## config.mk

```make
export PLATFORM = asap7
export DESIGN_NAME = puf_challenge_sequencer
export DESIGN_NICKNAME = d
export VERILOG_FILES = /design/src/rtl/puf_pkg.sv /design/src/rtl/puf_resp_sync.sv /design/src/rtl/puf_challenge_sequencer.sv
export SDC_FILE = /design/constraint.sdc
export NUM_CORES = 1
export LEC_CHECK = 0
export ABC_AREA = 1
export BUFFER_PORTS_ARGS = -buffer_cell BUFx2_ASAP7_75t_R
export CAP_MARGIN = 20
export CORE_UTILIZATION = 47
export CORNER = TC
export CTS_CLUSTER_DIAMETER = 25
export DETAILED_ROUTE_END_ITERATION = 10
export PLACE_DENSITY = 0.64
export SLEW_MARGIN = 30
export SYNTH_ARGS = -nofsm -noshare
export SYNTH_HDL_FRONTEND = slang
export SYNTH_SLANG_ARGS = --single-unit
```

## constraint.sdc

```tcl
# times in ps, capacitances in fF
create_clock -name clk -period 440 [get_ports clk]
set_input_delay 88 -clock clk [delete_from_list [all_inputs] [get_ports clk]]
set_output_delay 88 -clock clk [all_outputs]
set_load 1 [all_outputs]
```

## src/rtl/puf_pkg.sv

```systemverilog
// Shared types and widths for the arbiter-PUF challenge sequencer.
package puf_pkg;
    localparam int PUF_BYTE_W = 8;
    localparam int VOTE_CNT_W = 4;

    typedef enum logic [2:0] {
        ST_IDLE,
        ST_ARM,
        ST_LAUNCH,
        ST_SETTLE,
        ST_SAMPLE,
        ST_VOTE,
        ST_EMIT,
        ST_FIN
    } state_t;
endpackage

```

## src/rtl/puf_resp_sync.sv

```systemverilog
// Two-flop synchronizer bringing the asynchronous arbiter response into the clk domain.
module puf_resp_sync
    import puf_pkg::*;
(
    input  logic clk,
    input  logic rst,
    input  logic d,
    output logic q
);
    logic meta;

    always_ff @(posedge clk) begin
        if (rst) begin
            meta <= 1'b0;
            q    <= 1'b0;
        end else begin
            meta <= d;
            q    <= meta;
        end
    end
endmodule

```

## src/rtl/puf_challenge_sequencer.sv

```systemverilog
// Sweeps every challenge, majority-votes repeated arbiter races and streams packed bytes
// out on a valid/ready port while counting non-unanimous challenges.
module puf_challenge_sequencer
    import puf_pkg::*;
#(
    parameter int CH_W       = 8,
    parameter int SETTLE_CYC = 16,
    parameter int VOTES      = 5
) (
    input  logic                  clk,
    input  logic                  rst,
    input  logic                  start,
    output logic [CH_W-1:0]       puf_ch,
    output logic                  puf_rst,
    output logic                  puf_launch,
    input  logic                  puf_resp,
    output logic [PUF_BYTE_W-1:0] resp_byte,
    output logic                  resp_valid,
    input  logic                  resp_ready,
    output logic                  busy,
    output logic                  done,
    output logic [CH_W:0]         unstable_cnt
);
    localparam int SET_W = $clog2(SETTLE_CYC);
    localparam logic [SET_W-1:0]      SETTLE_LAST = SET_W'(SETTLE_CYC - 2);
    localparam logic [VOTE_CNT_W-1:0] VOTES_N     = VOTE_CNT_W'(VOTES);
    localparam logic [VOTE_CNT_W-1:0] VOTES_HALF  = VOTE_CNT_W'(VOTES / 2);
    localparam logic [CH_W:0]         UNST_MAX    = {1'b1, {CH_W{1'b0}}};
    localparam logic [CH_W-1:0]       CH_LAST     = {CH_W{1'b1}};

    // Output handshake: a byte transfers on every rising edge where resp_valid && resp_ready;
    // resp_byte is held constant from the rise of resp_valid until that edge.

    state_t                  state;
    state_t                  state_next;
    logic                    sync_resp;
    logic [SET_W-1:0]        settle_cnt;
    logic [VOTE_CNT_W-1:0]   ones;
    logic [VOTE_CNT_W-1:0]   evals;
    logic [PUF_BYTE_W-1:0]   pack;
    logic [PUF_BYTE_W-1:0]   pack_next;
    logic                    voted_bit;
    logic                    handshake;
    logic                    byte_full;

    puf_resp_sync u_sync (
        .clk (clk),
        .rst (rst),
        .d   (puf_resp),
        .q   (sync_resp)
    );

    always_comb begin
        voted_bit = (ones > VOTES_HALF);
        pack_next = pack;
        pack_next[puf_ch[2:0]] = voted_bit;
        handshake = resp_valid && resp_ready;
        byte_full = (puf_ch[2:0] == 3'd7);
    end

    always_ff @(posedge clk) begin
        if (rst) state <= ST_IDLE;
        else     state <= state_next;
    end

    always_comb begin
        state_next = state;
        puf_rst    = 1'b0;
        puf_launch = 1'b0;
        done       = 1'b0;
        case (state)
            ST_IDLE: begin
                puf_rst = 1'b1;
                if (start) state_next = ST_ARM;
            end
            ST_ARM: begin
                puf_rst    = 1'b1;
                state_next = ST_LAUNCH;
            end
            ST_LAUNCH: begin
                puf_launch = 1'b1;
                state_next = ST_SETTLE;
            end
            ST_SETTLE: if (settle_cnt == SETTLE_LAST) state_next = ST_SAMPLE;
            ST_SAMPLE: state_next = (evals < VOTES_N - 1'b1) ? ST_ARM : ST_VOTE;
            ST_VOTE:   state_next = byte_full ? ST_EMIT : ST_ARM;
            ST_EMIT:   if (handshake) state_next = (puf_ch == CH_LAST) ? ST_FIN : ST_ARM;
            ST_FIN: begin
                puf_rst    = 1'b1;
                done       = 1'b1;
                state_next = ST_IDLE;
            end
            default:   state_next = ST_IDLE;
        endcase
    end

    always_ff @(posedge clk) begin
        if (rst) begin
            puf_ch       <= '0;
            resp_byte    <= '0;
            resp_valid   <= 1'b0;
            busy         <= 1'b0;
            unstable_cnt <= '0;
            settle_cnt   <= '0;
            ones         <= '0;
            evals        <= '0;
            pack         <= '0;
        end else begin
            case (state)
                ST_IDLE: if (start) begin
                    puf_ch       <= '0;
                    unstable_cnt <= '0;
                    pack         <= '0;
                    busy         <= 1'b1;
                end
                ST_LAUNCH: settle_cnt <= '0;
                ST_SETTLE: settle_cnt <= settle_cnt + 1'b1;
                ST_SAMPLE: begin
                    ones  <= ones + {{(VOTE_CNT_W-1){1'b0}}, sync_resp};
                    evals <= evals + 1'b1;
                end
                ST_VOTE: begin
                    pack  <= pack_next;
                    ones  <= '0;
                    evals <= '0;
                    if (ones != '0 && ones != VOTES_N && unstable_cnt != UNST_MAX)
                        unstable_cnt <= unstable_cnt + 1'b1;
                    // Byte is complete once the bit at position 7 lands; hand it out directly.
                    if (byte_full) begin
                        resp_byte  <= pack_next;
                        resp_valid <= 1'b1;
                    end else begin
                        puf_ch <= puf_ch + 1'b1;
                    end
                end
                ST_EMIT: if (handshake) begin
                    resp_valid <= 1'b0;
                    if (puf_ch != CH_LAST) puf_ch <= puf_ch + 1'b1;
                end
                ST_FIN: busy <= 1'b0;
                default: ;
            endcase
        end
    end
endmodule

```

==> results_tabular.tex, run 1 <==
\begin{tabular}{lr}
\hline
Metric & Value \\
\hline
\multicolumn{2}{l}{\textbf{Finish}} \\
\quad Number of antenna diodes & 0 \\
\quad Most common cell after layout, fill and taps aside & NAND2x1\_ASAP7\_75t\_R \\
\quad NumNets Final & 411 \\
\quad Top library cells by usage in the layout, fill and taps aside & NAND2x1\_ASAP7\_75t\_R (54), DFFHQNx1\_ASAP7\_75t\_R (51), INVx1\_ASAP7\_75t\_R (50) \\
\quad Area delta synth->final & 7.36\% \\
\quad Layout cell share with drive strength beyond 1 & 0.258 \\
\multicolumn{2}{l}{\textbf{Floorplanning}} \\
\quad Effective utilization at floorplan & 0.479 \\
\quad Row cnt & 36 \\
\quad Standard cell core area & 95.5 µm² \\
\quad Total die area & 141 µm² \\
\quad Floorplan die height & 11.9 µm \\
\quad Horizontal die dimension & 11.9 µm \\
\quad I/O Pins & 35 \\
\multicolumn{2}{l}{\textbf{Yosys}} \\
\quad Register bit total from synthesis & 51 \\
\quad Area share of the largest cell type after synthesis & 0.325 \\
\quad Synthesized netlist net count & 384 \\
\quad Synth warnings & 1 \\
\quad Post-synthesis adder-cell area fraction & 0 \\
\quad Fraction of the mapped netlist area in compound gates & 0.245 \\
\quad Largest family of logic cells by synthesized area & simple AND/OR/NAND/NOR gates \\
\quad Register area share after synthesis & 0.325 \\
\quad Synth cell types & 35 \\
\quad Average cell area after synthesis & 0.121 µm² \\
\quad Simple-gate area share of the yosys netlist & 0.312 \\
\quad Post-synthesis cell count & 379 \\
\quad Largest area contributor in the netlist & DFFHQNx1\_ASAP7\_75t\_R \\
\quad Main area contributors after synthesis & DFFHQNx1\_ASAP7\_75t\_R (33\%), NAND2x1\_ASAP7\_75t\_R (10\%), AOI21x1\_ASAP7\_75t\_R (9.4\%) \\
\quad Combined area of all synthesized cells & 45.7 µm² \\
\quad Share of the synthesized netlist area taken by xor and xnor gates & 0.0105 \\
\multicolumn{2}{l}{\textbf{Worst setup path}} \\
\quad CP arrival & 400 ps \\
\quad Worst flop-to-flop path startpoint & state[2] \\
\quad Worst-path maximum fanout & 12 \\
\quad Startpoint of the most critical setup path & state[2] \\
\quad Critical setup path kind & register to register \\
\quad End of the worst register-to-register path & unstable\_cnt[5] \\
\quad Critical path launch point type & register \\
\quad Depth of the most critical reg-to-reg path & 8 \\
\quad Endpoint class of the critical path & register \\
\quad Critical Path RT & 483 ps \\
\quad Setup slack on the worst flop-to-flop path & 83 ps \\
\multicolumn{2}{l}{\textbf{Pwr}} \\
\quad Power density cells & 5310 mW/mm² \\
\quad Proportion of power drawn by flip-flops and latches & 0.559 \\
\quad Switching share of total power & 0.316 \\
\quad Peak supply drop & 0.00166 V \\
\quad Comb power frac & 0.186 \\
\quad P\_sw & 82.5 µW \\
\quad Part of the total power dissipated in the clock network & 0.255 \\
\quad Int Power & 178 µW \\
\quad Leak pwr & 0.0453 µW \\
\multicolumn{2}{l}{\textbf{Timing}} \\
\quad Clk\_skew & 5.03 ps \\
\quad Max-slew violation count & 0 \\
\quad Hold Vio Cnt, Final & 0 \\
\quad Final Worst Setup Slack & 83.1 ps \\
\quad Minimum period implied by the final worst setup slack & 357 ps \\
\quad Max\_slew headroom & 0.523 \\
\quad Fmax & 2800 MHz \\
\quad Transition at the pin with the smallest max-transition slack & 153 ps \\
\quad Final worst path period share & 0.811 \\
\quad Setup violators final & 0 \\
\quad Setup total negative slack & 0 ps \\
\quad RSZ-0062 raised after global routing & false \\
\multicolumn{2}{l}{\textbf{Detailed routing}} \\
\quad Count of vias placed by the detailed router & 2981 \\
\quad Via-per-instance ratio & 6.22 \\
\quad Total M3 wirelength after detailed routing & 374 µm \\
\quad Total Routed Length & 781 µm \\
\quad M2 Wirelength & 333 µm \\
\quad Count of routing violations after the opening detailed-route iteration & 22 \\
\quad Routed length per placed instance & 1.63 µm \\
\quad DRC & 0 \\
\quad Antenna Nets Post-Route & 0 \\
\quad Detailed-routed wire length on M4 & 46 µm \\
\quad Initial DRT Pass Iterations & 3 \\
\multicolumn{2}{l}{\textbf{Clock tree}} \\
\quad Clock root buffer master & BUFx2\_ASAP7\_75t\_R \\
\quad Insertion delay of the later-clocked pin in the worst-skew pair & 58 ps \\
\quad Post-CTS Resized & 0 \\
\quad TritonCTS clock tree & done \\
\quad Number of buffers inserted to repair setup after CTS & 0 \\
\quad Total clock sinks & 51 \\
\quad CTS buffer count & 5 \\
\quad H-tree levels & 2 \\
\quad Post-CTS clock slew at the launch and capture registers of the worst setup and hold paths & 46 ps \\
\quad Number of buffers between clock root and the deepest sink & 2 \\
\quad Hold-fix buffer count after cts & 0 \\
\multicolumn{2}{l}{\textbf{Placement}} \\
\quad Buffers added on ports & 34 \\
\quad Worst slack after detailed placement & 89.2 ps \\
\quad RePlAce Congestion & 0.528 \\
\quad HPWL after DPL & 588 µm \\
\multicolumn{2}{l}{\textbf{Status}} \\
\quad Result of the run & finished clean \\
\multicolumn{2}{l}{\textbf{Hold path}} \\
\quad Kind of path behind the tightest hold check & primary input to register \\
\quad Worst min-delay path startpoint & puf\_resp \\
\quad Cells on Worst Hold Path & 2 \\
\quad Hold Crit Endpoint & u\_sync.meta \\
\multicolumn{2}{l}{\textbf{Global routing}} \\
\quad Remaining global-route overflow & 0 \\
\quad Overall global routing resource usage & 0.0710 \\
\quad Largest net degree at the start of global routing & 29 \\
\quad Vias in the first global route & 2852 \\
\quad First-pass GRT wire length & 1.30 mm \\
\multicolumn{2}{l}{\textbf{Job}} \\
\quad Count of max-cap constraint violations & 0 \\
\hline
\end{tabular}
==> flip-flops by register name, indices dropped and copies added (netlist names) <==
register	cells
resp_byte	8
pack	7
evals	4
settle_cnt	4
puf_ch	8
busy	1
resp_valid	1
unstable_cnt	9
ones	4
u_sync.meta	1
state	3
u_sync.q	1
==> critical path, stage by stage (launching register included) <==
cell and delay [ps]:
DFFHQNx1_ASAP7_75t_R 96, INVx8_ASAP7_75t_R 23, AND3x4_ASAP7_75t_R 45, INVx8_ASAP7_75t_R 19
NAND2x2_ASAP7_75t_R 29, OAI21x1_ASAP7_75t_R 50, INVx2_ASAP7_75t_R 44, NAND2x1_ASAP7_75t_R 16
AOI21x1_ASAP7_75t_R 13
==> per-layer routing <==
layer / part of all wire / global-route usage / up-vias
M1: - / - / 1266
M2: 0.43 / 0.165 / 1587
M3: 0.48 / 0.141 / 97
M4: 0.059 / 0.0198 / 31
M5: 0.035 / 0.0196 / 0
M6: 0 / 0 / 0
M7: 0 / 0 / -
==> worst max path at each step <==
stage | depth (start not counted) | to | slack (ps)
detailed placement | 8 | unstable_cnt[7] | 89
floorplan | 10 | unstable_cnt[0] | 170
finish | 8 | unstable_cnt[5] | 83
global placement | 8 | unstable_cnt[7] | 94
global route | 8 | unstable_cnt[6] | 69
CTS | 5 | puf_rst | 83
==> metrics by stage <==
stage | hold slack (ps) | area, µm² | instances | total power (µW) | utilization
after CTS | 39.2 | 49.1 | 479 | 263 | 0.514
after detailed placement | 49.3 | 48.4 | 471 | 201 | 0.507
after global placement | 49.2 | 48.4 | 471 | 201 | 0.507
final | 40.7 | 49.1 | 479 | 261 | 0.514
after global routing | 35.5 | 49.1 | 479 | 269 | 0.514
after floorplan | 48.9 | 45.7 | 379 | 198 | -
==> Yosys cell counts (all sizes together) <==
cell and instances:
NAND3 3, DFFHQN 51, XOR2 3, OR3 13
NOR3 2, NAND2 58, AND3 14, AOI211 1
BUF 16, INV 57, OA21 16, AO32 2
OAI21 22, OR4 2, OR2 2, AO21 17
NOR2 42, AND2 14, AOI21 37, OA211 7
==> logic make-up (layout without fill, tap and decap cells) <==
| group | after synthesis | after routing |
|---|---|---|
| and+or+nand+nor | 150 | 150 |
| AOI/OAI and AO/OA | 102 | 102 |
| buffers and inverters | 73 | 101 |
| DFF | 51 | 51 |
| xor gates and xnor gates | 3 | 3 |
==> power by group through the flow <==
stage	sequential, µW	combinational (µW)	clock (µW)
4_1_cts	146	49.2	67.8
6_report	146	48.6	66.4
2_1_floorplan	149	49.5	0
3_5_place_dp	152	49.0	0
5_1_grt	146	51.3	71.5
3_3_place_gp	152	48.9	0
==> layout make-up <==
cell class                      instances  area (µm²)
Inverter                               57        2.81
Clock buffer                            8       0.671
Fill cell                             531        46.4
Tap cell                               72        2.10
Multi-Input combinational cell        255        26.0
Timing Repair Buffer                   36        2.65
Sequential cell                        51        14.9
Note: power is estimated with default switching activity, not from simulation.
==> inputs of run 2 (changes only) <==
clock period = 340 ps   (was 440 ps; I/O delays follow)
==> results_tabular.tex, run 2 (synthesis results as in run 1) <==
\begin{tabular}{lr}
\hline
Metric & Value \\
\hline
\multicolumn{2}{l}{\textbf{Status}} \\
\quad Result of the run & finished clean \\
\multicolumn{2}{l}{\textbf{Floorplanning}} \\
\quad Effective utilization at floorplan & 0.479 (unchanged) \\
\quad Standard cell core area & 95.5 µm² (unchanged) \\
\quad Horizontal die dimension & 11.9 µm (unchanged) \\
\quad Floorplan die height & 11.9 µm (unchanged) \\
\quad Row cnt & 36 (unchanged) \\
\quad I/O Pins & 35 (unchanged) \\
\quad Total die area & 141 µm² (unchanged) \\
\multicolumn{2}{l}{\textbf{Detailed routing}} \\
\quad DRC & 0 (unchanged) \\
\quad Routed length per placed instance & 1.66 µm (+1.5\%) \\
\quad Via-per-instance ratio & 6.40 (+2.8\%) \\
\quad Initial DRT Pass Iterations & 3 (unchanged) \\
\quad Total Routed Length & 798 µm (+2.2\%) \\
\quad Antenna Nets Post-Route & 0 (unchanged) \\
\quad Count of routing violations after the opening detailed-route iteration & 43 (+95\%) \\
\quad Count of vias placed by the detailed router & 3085 (+3.5\%) \\
\multicolumn{2}{l}{\textbf{Finish}} \\
\quad Area delta synth->final & 8.03\% \\
\quad Number of antenna diodes & 0 (unchanged) \\
\quad Max reg flops & 9 (unchanged) \\
\quad Largest register by flop count & unstable\_cnt \\
\quad Layout cell share with drive strength beyond 1 & 0.263 (+0.00543) \\
\quad NumNets Final & 414 (+0.73\%) \\
\quad Top library cells by usage in the layout, fill and taps aside & NAND2x1\_ASAP7\_75t\_R (54), DFFHQNx1\_ASAP7\_75t\_R (51), INVx1\_ASAP7\_75t\_R (50) \\
\quad \# fillers & 547 (+3.0\%) \\
\quad Most common cell after layout, fill and taps aside & NAND2x1\_ASAP7\_75t\_R \\
\quad Largest registers in the final layout & unstable\_cnt: 9 flops, puf\_ch: 8 flops, resp\_byte: 8 flops \\
\multicolumn{2}{l}{\textbf{Placement}} \\
\quad Worst slack after detailed placement & 35.1 ps (-54.0 ps) \\
\quad Buffers added on ports & 34 (unchanged) \\
\quad RePlAce Congestion & 0.544 (+3.1\%) \\
\quad HPWL after DPL & 593 µm (+0.71\%) \\
\multicolumn{2}{l}{\textbf{Timing}} \\
\quad Final Worst Setup Slack & 14.9 ps (-68.1 ps) \\
\quad Transition at the pin with the smallest max-transition slack & 156 ps (+2.98 ps) \\
\quad Setup total negative slack & 0 ps (unchanged) \\
\quad Max\_slew headroom & 0.514 (-0.00932) \\
\quad Final worst path period share & 0.956 \\
\quad Max-slew violation count & 0 (unchanged) \\
\quad Setup violators final & 0 (unchanged) \\
\quad Fmax & 3080 MHz \\
\quad Minimum period implied by the final worst setup slack & 325 ps \\
\quad Clk\_skew & 6.58 ps (+1.55 ps) \\
\quad Hold Vio Cnt, Final & 0 (unchanged) \\
\quad RSZ-0062 raised after global routing & false \\
\multicolumn{2}{l}{\textbf{Worst setup path}} \\
\quad Worst-path maximum fanout & 7 (-5) \\
\quad Depth of the most critical reg-to-reg path & 8 (unchanged) \\
\quad Startpoint of the most critical setup path & state[1] \\
\quad Endpoint class of the critical path & output pin \\
\quad End of the worst register-to-register path & unstable\_cnt[7] \\
\quad CP arrival & 257 ps (-143 ps) \\
\quad Worst setup path end & puf\_rst \\
\quad Worst flop-to-flop path startpoint & state[0] \\
\quad Setup slack on the worst flop-to-flop path & 29 ps (-55 ps) \\
\quad Critical path launch point type & register \\
\quad Critical Path RT & 272 ps (-211 ps) \\
\quad Critical setup path kind & register to output pin \\
\multicolumn{2}{l}{\textbf{Clock tree}} \\
\quad Number of buffers inserted to repair setup after CTS & 0 (unchanged) \\
\quad H-tree levels & 2 (unchanged) \\
\quad CTS buffer count & 5 (unchanged) \\
\quad Post-CTS Resized & 0 (unchanged) \\
\quad TritonCTS clock tree & done \\
\quad Insertion delay of the later-clocked pin in the worst-skew pair & 59 ps (about the same) \\
\quad Total clock sinks & 51 (unchanged) \\
\quad Post-CTS clock slew at the launch and capture registers of the worst setup and hold paths & 49 ps (+3 ps) \\
\quad Hold-fix buffer count after cts & 0 (unchanged) \\
\quad Clock root buffer master & BUFx2\_ASAP7\_75t\_R \\
\quad Number of buffers between clock root and the deepest sink & 2 (unchanged) \\
\multicolumn{2}{l}{\textbf{Hold path}} \\
\quad Kind of path behind the tightest hold check & primary input to register \\
\multicolumn{2}{l}{\textbf{Global routing}} \\
\quad Remaining global-route overflow & 0 (unchanged) \\
\quad M3 track utilization from global routing & 0.145 (+0.00356) \\
\quad Overall global routing resource usage & 0.0725 (+0.00143) \\
\quad M4 global-route usage & 0.0169 (-0.00291) \\
\quad M2 demand-to-capacity share in global routing & 0.175 (+0.00907) \\
\quad Layer carrying the most global-route usage & M2 \\
\quad First-pass GRT wire length & 1.32 mm (+1.8\%) \\
\quad Largest net degree at the start of global routing & 29 (unchanged) \\
\quad Vias in the first global route & 2925 (+2.6\%) \\
\multicolumn{2}{l}{\textbf{Pwr}} \\
\quad Peak supply drop & 0.00229 V (+38\%) \\
\quad Leak pwr & 0.0459 µW (+1.4\%) \\
\quad Power density cells & 6950 mW/mm² (+31\%) \\
\multicolumn{2}{l}{\textbf{Job}} \\
\quad Count of max-cap constraint violations & 0 (unchanged) \\
\hline
\end{tabular}
[run 2: cell types whose count changed in the layout (fill, tap and decap cells not counted)]
| cell | change |
|---|---|
| BUFx10_ASAP7_75t_R | +1 |
| BUFx2_ASAP7_75t_R | +1 |
| BUFx3_ASAP7_75t_R | +3 |
| BUFx4f_ASAP7_75t_R | -2 |
[run 2: worst min-delay path by stage]
stage	start	end	slack, ps	depth (start not counted)
after global routing	puf_resp	u_sync.meta	19	2
after floorplan	u_sync.meta	u_sync.q	49	1
after detailed placement	u_sync.meta	u_sync.q	50	1
after global placement	u_sync.meta	u_sync.q	49	1
final	puf_resp	u_sync.meta	22	2
after CTS	puf_resp	u_sync.meta	21	2
[run 2: critical path, stage by stage (launching register included)]
cell                  delay, ps
DFFHQNx1_ASAP7_75t_R         95
NOR2x1_ASAP7_75t_R           32
INVx1_ASAP7_75t_R            27
AND2x2_ASAP7_75t_R           26
BUFx2_ASAP7_75t_R            18
[run 2: area by class of cell]
cell class	count	area (µm²)	share of cell area
flip-flops and latches	51	14.9	0.301
inverters	57	2.81	0.0569
well taps	72	2.10	0.0425
repair buffers	39	2.92	0.0590
clock buffers	8	0.714	0.0145
multi-input cells	255	26.0	0.526
[run 2: report_power, final]
part	internal (µW)	total, µW	switching [µW]
logic	21.7	64.5	42.9
clock network	33.1	90.1	57.0
registers	182	189	7.01
total	236	343	107
[run 2: stage by stage]
step | total power (µW) | hold slack (ps) | util | instance area, µm² | std cells
global placement | 262 | 49.4 | 0.510 | 48.7 | 474
global route | 353 | 18.7 | 0.517 | 49.4 | 482
detailed placement | 262 | 49.8 | 0.510 | 48.7 | 474
CTS | 345 | 20.6 | 0.517 | 49.4 | 482
floorplan | 257 | 48.9 | - | 45.7 | 379
finish | 343 | 21.8 | 0.517 | 49.4 | 482
[run 2: routing by layer]
metal,up-vias,part of all wire,wire length [µm]
M1,1272,-,-
M2,1677,0.43,345
M3,108,0.49,389
M4,28,0.053,42
M5,0,0.025,20
M6,0,0,0
M7,-,0,0
==> inputs of run 3 (changes only) <==
CORE_UTILIZATION = 56   (was 47)
PLACE_DENSITY = 0.74   (was 0.64)
==> results_tabular.tex, run 3 (synthesis results as in run 1) <==
\begin{tabular}{lr}
\hline
Metric & Value \\
\hline
\multicolumn{2}{l}{\textbf{Detailed routing}} \\
\quad Antenna Nets Post-Route & 0 (unchanged) \\
\quad Max layer used & M5 \\
\quad Via-per-instance ratio & 6.36 (-0.64\%) \\
\quad M2 Wirelength & 330 µm (-4.3\%) \\
\quad Count of vias placed by the detailed router & 3027 (-1.9\%) \\
\quad Initial DRT Pass Iterations & 3 (unchanged) \\
\quad Routed length per placed instance & 1.61 µm (-2.8\%) \\
\quad DRC & 0 (unchanged) \\
\quad Count of routing violations after the opening detailed-route iteration & 56 (+30\%) \\
\quad Detailed-routed wire length on M4 & 44 µm (+4.8\%) \\
\quad Total M3 wirelength after detailed routing & 371 µm (-4.6\%) \\
\quad Total Routed Length & 766 µm (-4.0\%) \\
\multicolumn{2}{l}{\textbf{Timing}} \\
\quad Max\_slew headroom & 0.505 (-0.00936) \\
\quad Max-slew violation count & 0 (unchanged) \\
\quad Clk\_skew & 6.45 ps (-0.127 ps) \\
\quad Minimum period implied by the final worst setup slack & 326 ps (+0.514 ps) \\
\quad RSZ-0062 raised after global routing & false \\
\quad Setup total negative slack & 0 ps (unchanged) \\
\quad Hold Vio Cnt, Final & 0 (unchanged) \\
\quad Transition at the pin with the smallest max-transition slack & 159 ps (+3.00 ps) \\
\quad Setup violators final & 0 (unchanged) \\
\quad Fmax & 3070 MHz (-0.16\%) \\
\quad Final Worst Setup Slack & 14.4 ps (-0.514 ps) \\
\quad Final worst path period share & 0.958 (+0.00151) \\
\multicolumn{2}{l}{\textbf{Finish}} \\
\quad Number of antenna diodes & 0 (unchanged) \\
\quad Non-filler instance count after layout & 476 (-1.2\%) \\
\quad Most common cell after layout, fill and taps aside & NAND2x1\_ASAP7\_75t\_R \\
\quad Layout cell share with drive strength beyond 1 & 0.263 (unchanged) \\
\quad NumNets Final & 414 (unchanged) \\
\quad \# fillers & 457 (-16\%) \\
\quad Top library cells by usage in the layout, fill and taps aside & NAND2x1\_ASAP7\_75t\_R (54), DFFHQNx1\_ASAP7\_75t\_R (51), INVx1\_ASAP7\_75t\_R (50) \\
\quad Area delta synth->final & 7.72\% \\
\quad Largest registers in the final layout & unstable\_cnt: 9 flops, puf\_ch: 8 flops, resp\_byte: 8 flops \\
\quad Max reg flops & 9 (unchanged) \\
\quad Largest register by flop count & unstable\_cnt \\
\multicolumn{2}{l}{\textbf{Pwr}} \\
\quad Peak supply drop & 0.00205 V (-10\%) \\
\quad Power density cells & 7030 mW/mm² (+1.2\%) \\
\quad Leak pwr & 0.0459 µW (about the same) \\
\multicolumn{2}{l}{\textbf{Global routing}} \\
\quad First-pass GRT wire length & 1.31 mm (-1.2\%) \\
\quad Vias in the first global route & 2946 (+0.72\%) \\
\quad Remaining global-route overflow & 0 (unchanged) \\
\quad Overall global routing resource usage & 0.0798 (+0.00732) \\
\quad Largest net degree at the start of global routing & 29 (unchanged) \\
\multicolumn{2}{l}{\textbf{Clock tree}} \\
\quad Insertion delay of the later-clocked pin in the worst-skew pair & 60 ps (about the same) \\
\quad Post-CTS Resized & 0 (unchanged) \\
\quad Clock root buffer master & BUFx2\_ASAP7\_75t\_R \\
\quad Hold-fix buffer count after cts & 0 (unchanged) \\
\quad Number of buffers between clock root and the deepest sink & 2 (unchanged) \\
\quad H-tree levels & 2 (unchanged) \\
\quad CTS buffer count & 5 (unchanged) \\
\quad Number of buffers inserted to repair setup after CTS & 0 (unchanged) \\
\quad Post-CTS clock slew at the launch and capture registers of the worst setup and hold paths & 51 ps (+3 ps) \\
\quad Total clock sinks & 51 (unchanged) \\
\quad TritonCTS clock tree & done \\
\multicolumn{2}{l}{\textbf{Floorplanning}} \\
\quad Total die area & 122 µm² (-13\%) \\
\quad I/O Pins & 35 (unchanged) \\
\quad Standard cell core area & 79.9 µm² (-16\%) \\
\quad Effective utilization at floorplan & 0.573 (+0.0939) \\
\quad Floorplan die height & 11.0 µm (-7.0\%) \\
\quad Row cnt & 33 (-8.3\%) \\
\quad Horizontal die dimension & 11.0 µm (-7.0\%) \\
\multicolumn{2}{l}{\textbf{Worst setup path}} \\
\quad Critical Path RT & 272 ps (about the same) \\
\quad Startpoint of the most critical setup path & state[1] \\
\quad CP arrival & 258 ps (about the same) \\
\quad Worst flop-to-flop path startpoint & state[0] \\
\quad Critical path launch point type & register \\
\quad Endpoint class of the critical path & output pin \\
\quad Worst-path maximum fanout & 7 (unchanged) \\
\quad Critical setup path kind & register to output pin \\
\multicolumn{2}{l}{\textbf{Placement}} \\
\quad Worst slack after detailed placement & 39.4 ps (+4.27 ps) \\
\quad RePlAce Congestion & 0.558 (+2.5\%) \\
\quad Placed Cells & 468 (-1.3\%) \\
\quad Buffers added on ports & 34 (unchanged) \\
\quad HPWL after DPL & 571 µm (-3.7\%) \\
\multicolumn{2}{l}{\textbf{Status}} \\
\quad Result of the run & finished clean \\
\multicolumn{2}{l}{\textbf{Hold path}} \\
\quad Kind of path behind the tightest hold check & primary input to register \\
\quad Worst min-delay path startpoint & puf\_resp \\
\multicolumn{2}{l}{\textbf{Job}} \\
\quad Count of max-cap constraint violations & 0 (unchanged) \\
\hline
\end{tabular}
run 3: metrics by stage:
stage	utilization	hold WS (ps)	instance area (µm²)	total power (µW)
2_1_floorplan	-	48.9	45.7	257
3_3_place_gp	0.608	49.6	48.5	262
3_5_place_dp	0.608	49.6	48.5	262
4_1_cts	0.617	17.8	49.3	347
5_1_grt	0.617	13.8	49.3	356
6_report	0.617	17.4	49.3	346
run 3: final timing paths:
kind / slack (ps) / end / cells after the start
max: 14 / puf_rst / 4
min: 17 / u_sync.meta / 2
max reg2reg: 31 / unstable_cnt[0] / 8
min reg2reg: 49 / u_sync.q / 1
run 3: power by group:
| part | switching, µW | leakage (µW) | internal, µW |
|---|---|---|---|
| logic | 43.2 | 0.0339 | 22.4 |
| registers | 6.99 | 0.0112 | 182 |
| clock network | 61.4 | 0.000853 | 30.8 |
| total | 112 | 0.0459 | 235 |
run 3: area by class of cell:
cell class / count / area (µm²) / share of cell area
clock buffer: 6 / 0.569 / 0.0115
clock inverter: 2 / 0.175 / 0.00355
inverter: 57 / 2.81 / 0.0571
multi-input combinational: 255 / 26.0 / 0.528
sequential: 51 / 14.9 / 0.302
tap: 66 / 1.92 / 0.0391
timing repair buffer: 39 / 2.92 / 0.0592
run 3: layer usage:
layer  vias to the layer above  global-route usage
M3                         115               0.162
M2                        1611               0.185
M1                        1273                   -
M5                           0              0.0184
M7                           -                   0
M6                           0                   0
M4                          28              0.0200
run 3: critical path: stages (launching register included):
cell and delay (ps):
DFFHQNx1_ASAP7_75t_R 96, NOR2x1_ASAP7_75t_R 32, INVx1_ASAP7_75t_R 27, AND2x2_ASAP7_75t_R 26, BUFx2_ASAP7_75t_R 18
